==> config.mk <==
export PLATFORM = asap7
export DESIGN_NAME = ocmkai_control_decice
export DESIGN_NICKNAME = d
export VERILOG_FILES = /design/src/rtl/ocmkai_control_device.sv
export SDC_FILE = /design/constraint.sdc
export NUM_CORES = 1
export LEC_CHECK = 0
export ABC_AREA = 1
export BUFFER_PORTS_ARGS = -buffer_cell BUFx2_ASAP7_75t_R
export CAP_MARGIN = 20
export CORE_MARGIN = 2
export CORE_UTILIZATION = 55
export CORNER = TC
export DETAILED_ROUTE_END_ITERATION = 8
export PLACE_DENSITY = 0.84
export SETUP_SLACK_MARGIN = 50.0
export SLEW_MARGIN = 20
export SYNTH_ARGS = -nofsm -noshare
export SYNTH_HDL_FRONTEND = slang
export SYNTH_SLANG_ARGS = --single-unit
==> constraint.sdc <==
# times in ps, capacitances in fF
create_clock -name clk21m -period 425 [get_ports clk21m]
set_input_delay 42.5 -clock clk21m [delete_from_list [all_inputs] [get_ports clk21m]]
set_output_delay 42.5 -clock clk21m [all_outputs]
set_load 0.5 [all_outputs]
==> src/rtl/ocmkai_control_device.sv <==
// OCM-kai switched-I/O control device (ports 0x40-0x42): device select, index and data registers.
// Optional build macro OCMKAI_CTRL_AUTOINC_EN: index post-increments after each selected 0x42 access.
module ocmkai_control_device #(
  parameter logic [7:0] DEVICE_ID       = 8'd213,
  parameter logic [7:0] VERSION         = 8'h01,
  parameter logic [4:0] ESERAM_ID_RESET = 5'd0
) (
  input  logic       clk21m,
  input  logic       reset_n,
  input  logic       req,
  output logic       ack,
  input  logic       wrt,
  input  logic [7:0] adr,
  output logic [7:0] dbi,
  input  logic [7:0] dbo,
  output logic [4:0] eseram_memory_id
);

  // Bus handshake: req is held high for a whole access; the access is
  // performed once on the rising edge of req, and ack is req delayed by one clock.
  logic       req_q, req_d;
  logic       ack_q, ack_d;
  logic [7:0] dbi_q, dbi_d;
  logic [7:0] sel_id_q, sel_id_d;
  logic [7:0] index_q, index_d;
  logic [7:0] reg1_q, reg1_d;
  logic [4:0] eid_q, eid_d;

  logic       access_edge;
  logic       selected;
  logic [7:0] reg_rdata;
  logic [7:0] rdata;

  always_comb begin
    access_edge = req & ~req_q;
    selected    = (sel_id_q == DEVICE_ID);

    case (index_q)
      8'd0:    reg_rdata = VERSION;
      8'd1:    reg_rdata = reg1_q;
      8'd2:    reg_rdata = {3'b000, eid_q};
      default: reg_rdata = 8'hFF;
    endcase

    case (adr)
      8'h40:   rdata = selected ? ~DEVICE_ID : 8'hFF;
      8'h41:   rdata = selected ? index_q : 8'hFF;
      8'h42:   rdata = selected ? reg_rdata : 8'hFF;
      default: rdata = 8'hFF;
    endcase
  end

  always_comb begin
    req_d    = req;
    ack_d    = req;
    dbi_d    = dbi_q;
    sel_id_d = sel_id_q;
    index_d  = index_q;
    reg1_d   = reg1_q;
    eid_d    = eid_q;

    if (access_edge) begin
      if (wrt) begin
        case (adr)
          8'h40: sel_id_d = dbo;
          8'h41: if (selected) index_d = dbo;
          8'h42: begin
            if (selected) begin
              if (index_q == 8'd1) reg1_d = dbo;
              if (index_q == 8'd2) eid_d  = dbo[4:0];
            end
          end
          default: ;
        endcase
      end else begin
        dbi_d = rdata;
      end
`ifdef OCMKAI_CTRL_AUTOINC_EN
      if (selected && (adr == 8'h42)) index_d = index_q + 8'd1;
`endif
    end
  end

  always_ff @(posedge clk21m or negedge reset_n) begin
    if (!reset_n) begin
      req_q    <= 1'b0;
      ack_q    <= 1'b0;
      dbi_q    <= 8'hFF;
      sel_id_q <= 8'h00;
      index_q  <= 8'h00;
      reg1_q   <= 8'h00;
      eid_q    <= ESERAM_ID_RESET;
    end else begin
      req_q    <= req_d;
      ack_q    <= ack_d;
      dbi_q    <= dbi_d;
      sel_id_q <= sel_id_d;
      index_q  <= index_d;
      reg1_q   <= reg1_d;
      eid_q    <= eid_d;
    end
  end

  assign ack              = ack_q;
  assign dbi              = dbi_q;
  assign eseram_memory_id = eid_q;

endmodule

// Legacy spelling kept so older top levels still elaborate.
module ocmkai_control_decice #(
  parameter logic [7:0] DEVICE_ID       = 8'd213,
  parameter logic [7:0] VERSION         = 8'h01,
  parameter logic [4:0] ESERAM_ID_RESET = 5'd0
) (
  input  logic       clk21m,
  input  logic       reset_n,
  input  logic       req,
  output logic       ack,
  input  logic       wrt,
  input  logic [7:0] adr,
  output logic [7:0] dbi,
  input  logic [7:0] dbo,
  output logic [4:0] eseram_memory_id
);
  ocmkai_control_device #(
    .DEVICE_ID(DEVICE_ID), .VERSION(VERSION), .ESERAM_ID_RESET(ESERAM_ID_RESET)
  ) u_dev (
    .clk21m(clk21m), .reset_n(reset_n), .req(req), .ack(ack), .wrt(wrt),
    .adr(adr), .dbi(dbi), .dbo(dbo), .eseram_memory_id(eseram_memory_id)
  );
endmodule

==> results of run 1 <==
[path summary, 6_finish.rpt]
| path | startpoint | endpoint | slack [ps] | depth (start not counted) |
|---|---|---|---|---|
| setup / recovery | u_dev.sel_id_q[5] | u_dev.eseram_memory_id[2] | 107 | 8 |
| hold / removal | dbo[5] | u_dev.sel_id_q[5] | 6 | 3 |
| setup reg to reg | u_dev.sel_id_q[5] | u_dev.eseram_memory_id[2] | 107 | 8 |
| hold reg to reg | u_dev.eseram_memory_id[1] | u_dev.eseram_memory_id[1] | 55 | 1 |
| max in group asynchronous | reset_n | u_dev.dbi[1] | 338 | 1 |
| min in group asynchronous | reset_n | u_dev.reg1_q[5] | 16 | 1 |
[flip-flops by register name (all words and copies together) (netlist names)]
signal,flops
u_dev.eseram_memory_id,5
u_dev.index_q,8
u_dev.dbi,8
u_dev.reg1_q,8
u_dev.sel_id_q,8
u_dev.req_q,1
[final cells by class]
class / instances / area share (%)
repair buffers: 35 / 5.84
clock buffers: 7 / 1.47
multi-input cells: 176 / 46.2
clock inverters: 1 / 0.233
tie cells: 38 / 3.80
well taps: 60 / 4.00
inverters: 53 / 5.54
flip-flops and latches: 38 / 33.0
[metal layers]
metal | part of all wire [%] | up-vias
M1 | - | 960
M5 | 3.1 | 0
M3 | 50 | 88
M4 | 7.9 | 18
M2 | 39 | 1199
M6 | 0 | 0
M7 | 0 | -
[cell families (layout without fill, tap and decap cells)]
family	after synthesis	after routing	synth area share [%]
flops	38	38	38.1
simple gates	124	124	37.7
compound gates	52	52	15.8
other cells	1	38	0.116
buf+inv	59	96	8.30
[power by group through the flow]
stage	sequential [µW]	combinational, µW	clock [µW]
6_report	86.2	22.3	61.9
5_1_grt	86.2	23.8	65.5
4_1_cts	86.2	22.4	62.0
3_5_place_dp	89.3	22.2	0
3_3_place_gp	89.3	22.0	0
2_1_floorplan	89.2	11.7	0
[placed cells by master (no fill, tap or decap)]
cell type and count:
AOI21x1 7, INVx3 1, AND2x2 3, AND2x4 1, BUFx10 1, AO21x2 2, DFFASRHQNx1 38, AO21x1 6
OAI21x1 34, NAND2x1 31, NAND3x2 1, INVx5 1, NAND2x2 6, TIEHIx1 38, AND3x1 2, OR2x2 2
OAI22x1 3, INVx2 2, NOR3x1 13, NOR2x1 39, INVx1 49, NOR2x2 5, INVx4 1, NAND3x1 21
BUFx2 41
[tightest hold or removal path: cells and delay by family]
| family | cells | cell delay, ps |
|---|---|---|
| buf+inv | 2 | 30 |
| compound gates | 1 | 9 |
[through the flow]
step	hold slack, ps	worst slack (ps)	total power [µW]	cells	util (%)
CTS	2.17	109	171	407	65.6
global route	4.44	98.2	175	408	65.7
global placement	50.3	116	111	398	64.4
floorplan	15.8	148	101	311	-
detailed placement	50.7	112	112	398	64.4
finish	5.91	107	170	408	65.7
[what timing repair did]
item                      4_1_cts  5_1_grt
hold buffers                    1        1
setup buffers                   0        0
resized for setup               0        0
hold endpoints to repair        1        1
==> impl_metrics.toml, run 1 <==
[yosys]
synth.ff_latch_count = 38
syn_area_per_cell_um2 = 0.138
synth_top_area_share_pct = 38.1
synthCells = 274
synthArstFlopShare_pct = 100
synth_top_cell_by_area = "DFFASRHQNx1"
syn_area_um2 = 37.8
synth_seq_area_share_pct = 38.1
synth.top_cells.by_area = "DFFASRHQNx1 38%, OAI21x1 11%, NOR2x1 9.0%, NAND3x1 8.9%, NAND2x1 7.2%"
ys_top_cells_by_count = "49 x INVx1, 39 x NOR2x1, 38 x DFFASRHQNx1"
yosysWarnings = 1
ys.flop_type = "DFFASRHQNx1"
yosysMostFrequentCell = "INVx1"
synth_cell_types = 26

[grt]
grt_first_pass_wirelength_um = 1040
grt_overflow_total = 0
gr-usage-all-layers_pct = 5.26
grt_max_degree = 39
use_m4_pct = 1.93
grt_busiest_layer = "M2"
m3_usage_pct = 10.8
grt_pass1_vias = 2200
gr-usage-m2_pct = 11.5

[floorplanning]
die_area_um2 = 151
row_count = 30
initial_core_util_pct = 56.8
io_pins = 34
fp.coreArea_um2 = 66.5
fp.dieH_um = 12.3
die_w_um = 12.3

[sta]
clock_skew_ps = 5.28
rsz0062_at_grt = "false"
maxSlewViolCount = 0
relSlewSlack_pct = 44.5
worst-slew-pin-transition_ps = 178
hold_violations = 0
fin_crit_sh_pct = 74.8
finalSetupViolCount = 0
layout_min_cycle_time_ps = 318
setup_tns_ps = 0
timing.fmax_ghz = 3.15

[final_layout]
multi_input_area_um2 = 20.2
antenna_cells = 0
synthToLayoutAreaGrowth_pct = 15.8
seqCellArea_um2 = 14.4
fillers = 402
drive_above_1_share_pct = 19.3
postLayoutCellArea_um2 = 43.7
final_nets = 367

[power_and_ir_drop]
p_seq_share_pct = 50.6
p_leak_uw = 0.0318
power.density_nw_per_um2 = 3900
ir_worst_vdd_mv = 1.81
power.share.clock_pct = 36.3
pwr-share-comb_pct = 13.1
switching_share_pct = 30.6
internal-power_uw = 118
switchingPower_uw = 52.1

[routing]
drc = 0
drt_iter0_markers = 63
wl_m4_um = 49
viasPerCell = 5.55
drt_wl_total_um = 622
first_pass_iters = 3
routed-wl-m3_um = 308
vias = 2265
drt-m2-wl_um = 244
ant_nets = 0
drt-wirelength-per-cell_um = 1.52

[placement]
gp_congestion = 0.541
place_area_um2 = 42.8
hpwl_um = 525
io_buffers = 33

[cts]
clk_pin_slew_worst_paths_ps = 37
clock_sinks = 38
cts_buffers = 5
h-tree-depth = 2
clockBufferDepth = 2
cts_tree = "built"
cts_root_buffer = "BUFx2"
clk_latency_ps = 54

[worst_setup_path]
cp-start-kind = "flop"
cp_max_fo = 15
worst-setup-path-type = "reg -> reg"
cp_slowest_cell = "DFFASRHQNx1"
critPathMaxStageDelay_ps = 77
cp_top_family = "simple AND/OR/NAND/NOR gates"
path_buf_inv = 1
path_cells = "INVx3 > NOR2x2 > NAND2x2 > NOR2x2 > NAND2x2 > NOR2x2 > AND2x2 > OAI21x1"
arrival_ps = 352
cp_common_cell = "NOR2x2"
worstSetupEndpointType = "flop"
crit_required_ps = 459

[run]
cap_viol_max_count = 0

[min_path]
holdCritPathClass = "in -> reg"

[status]
run_status = "completed"
No activity file was read; power rests on OpenSTA's default activity.
==> run 2: changes to the inputs <==
--- a/config.mk
+++ b/config.mk
@@ -5,14 +5,14 @@
 export SDC_FILE = /design/constraint.sdc
 export NUM_CORES = 1
 export LEC_CHECK = 0
-export ABC_AREA = 1
+export ABC_AREA = 0
 export BUFFER_PORTS_ARGS = -buffer_cell BUFx2_ASAP7_75t_R
 export CAP_MARGIN = 20
 export CORE_MARGIN = 2
-export CORE_UTILIZATION = 55
+export CORE_UTILIZATION = 52
 export CORNER = TC
 export DETAILED_ROUTE_END_ITERATION = 8
-export PLACE_DENSITY = 0.84
+export PLACE_DENSITY = 0.85
 export SETUP_SLACK_MARGIN = 50.0
 export SLEW_MARGIN = 20
 export SYNTH_ARGS = -nofsm -noshare
==> constraint.sdc (replaced) <==
# times in ps, capacitances in fF
create_clock -name clk21m -period 271 [get_ports clk21m]
set_input_delay 27.1 -clock clk21m [delete_from_list [all_inputs] [get_ports clk21m]]
set_output_delay 27.1 -clock clk21m [all_outputs]
set_load 0.5 [all_outputs]
==> impl_metrics.toml, run 2 <==
[yosys]
synth_simple_gate_area_share_pct = 18.4
synth_comb_area_leader = "compound AO/OA/AOI/OAI gates"
synth_cell_types = 27
yosysWarnings = 1
synthCells = 219
ys_top_cells_by_count = "39 x INVx1, 38 x DFFASRHQNx1, 34 x OA21x2"
synth_top_area_share_pct = 46.3
synth_xor_xnor_area_share_pct = 0
ys.flop_type = "DFFASRHQNx1"
synth_compound_area_share_pct = 26.7
synth.ff_latch_count = 38
syn_area_um2 = 31.1
synthArstFlopShare_pct = 100
syn_area_per_cell_um2 = 0.142
post_synth_fa_ha_maj_area_fraction_pct = 0
synth.top_cells.by_area = "DFFASRHQNx1 46%, OA21x2 11%, NAND2x1 7.0%, INVx1 5.5%, AO21x1 5.1%"
synth_seq_area_share_pct = 46.3
synth_top_cell_by_area = "DFFASRHQNx1"
yosysMostFrequentCell = "INVx1"

[grt]
grt_overflow_total = 0
gr-usage-all-layers_pct = 6.48
grt_first_pass_wirelength_um = 1150
grt_pass1_vias = 2319
grt_max_degree = 26

[power_and_ir_drop]
p_leak_uw = 0.0407
power.density_nw_per_um2 = 5710
ir_worst_vdd_mv = 1.98

[routing]
drt-wirelength-per-cell_um = 1.91
routed-wl-m3_um = 388
wl_m4_um = 89
highest_layer = "M5"
drt_iter0_markers = 44
ant_nets = 0
drt-m2-wl_um = 252
vias = 2544
first_pass_iters = 4
drt_wl_total_um = 766
viasPerCell = 6.33
drc = 0

[final_layout]
fin_util_pct = 74.1
antenna_cells = 0
final_nets = 365
synthToLayoutAreaGrowth_pct = 38.0
drive_above_1_share_pct = 47.7
final_cell_mix = "51 x BUFx2, 38 x DFFASRHQNx1, 38 x TIEHIx1"
final_common_cell = "BUFx2"
fillers = 243
postLayoutCellArea_um2 = 43.0

[placement]
gp_congestion = 0.541
pre_cts_slack_ps = 4.89
io_buffers = 33
hpwl_um = 540
place_area_um2 = 38.2

[sta]
fin_crit_sh_pct = 98.9
rsz0062_at_grt = "true"
relSlewSlack_pct = 75.1
maxSlewViolCount = 0
layout_setup_ws_ps = 2.98
holdWs_ps = 6.74
worst-slew-pin-transition_ps = 79.6
layout_min_cycle_time_ps = 268
timing.fmax_ghz = 3.73
hold_violations = 0
clock_skew_ps = 5.30
finalSetupViolCount = 0

[floorplanning]
fp.dieH_um = 11.7
fp.coreArea_um2 = 58.0
row_count = 28
die_area_um2 = 138
die_w_um = 11.7
initial_core_util_pct = 53.7
io_pins = 34

[cts]
cts_buffers = 5
clk_latency_ps = 54
cts_root_buffer = "BUFx2"
h-tree-depth = 2
cts_tree = "built"
clockBufferDepth = 2
clk_pin_slew_worst_paths_ps = 37
clock_sinks = 38

[worst_setup_path]
r2r-start = "u_dev.index_q[4]"
cp-start-kind = "flop"
cp_max_fo = 8
arrival_ps = 321
crit_required_ps = 324
worst-setup-path-type = "reg -> reg"
worstSetupEndpointType = "flop"
critPathLaunch = "u_dev.index_q[4]"

[run]
cap_viol_max_count = 0

[status]
run_status = "completed"

[min_path]
holdCritPathClass = "in -> async"
==> run 2: cell types whose count changed after synthesis, sizes merged, moves of 12 or more <==
cell and delta:
NAND3 -21, OA21 +34, INV -14, NOR2 -44, NAND2 -12, OAI21 -33
==> run 2: report_power, final <==
part           switching (µW)  leakage, µW  internal, µW
Combinational            18.9       0.0332          14.3
Clock                    57.7     0.000588          25.8
Sequential               2.40      0.00691           126
==> run 2: routing by layer <==
metal,track usage [%],up-vias
M1,-,957
M2,14.0,1372
M3,12.9,183
M4,2.38,32
M5,2.36,0
M6,0,0
M7,0,-
==> run 2: cell type report <==
cell class              instances  area, µm²  area share (%)
clock buffers                   6      0.437            1.02
multi-input cells             134       15.4            35.9
clock inverters                 2      0.160           0.373
well taps                      56       1.63            3.80
tie cells                      38       1.66            3.87
flip-flops and latches         38       14.4            33.5
inverters                      39       1.74            4.04
repair buffers                 89       7.51            17.5
==> run 2: kinds of logic after synthesis <==
kind of cell	count (synthesis)
buf+inv	47
simple gates	59
compound gates	74
flops	38
other cells	1
==> run 2: worst max-delay path, cell delays in order, from the launching register on <==
cell	delay, ps
DFFASRHQNx1	68
AND4x2	47
AND4x2	48
INVx2	12
OR4x2	59
OA21x2	30
==> run 2: path summary, 6_finish.rpt <==
| kind | slack (ps) | end | cells past startpoint |
|---|---|---|---|
| min reg2reg | 56 | u_dev.dbi[1] | 1 |
| max | 3 | u_dev.reg1_q[6] | 5 |
| min | 7 | u_dev.index_q[3] | 3 |
| min in group clk21m | 8 | u_dev.req_q | 3 |
| max in group asynchronous | 216 | u_dev.dbi[7] | 3 |
| max reg2reg | 3 | u_dev.reg1_q[6] | 5 |
==> run 2: timing repair <==
| item | CTS | global route |
|---|---|---|
| hold buffers | 12 | 0 |
| setup buffers | 10 | 11 |
| endpoints found under the setup margin | 29 | 37 |
| hold endpoints to repair | 43 | 0 |
| gates cloned | 1 | 1 |
| resized for setup | 12 | 13 |
| pin swaps | 10 | 17 |
==> run 2: per-stage QoR <==
| step | TNS (ps) | std cells | power, µW |
|---|---|---|---|
| final | 0 | 402 | 246 |
| after global routing | 0 | 402 | 252 |
| after CTS | 0 | 390 | 243 |
| after detailed placement | 0 | 359 | 161 |
| after global placement | 0 | 359 | 161 |
| after floorplan | -6.52 | 256 | 145 |
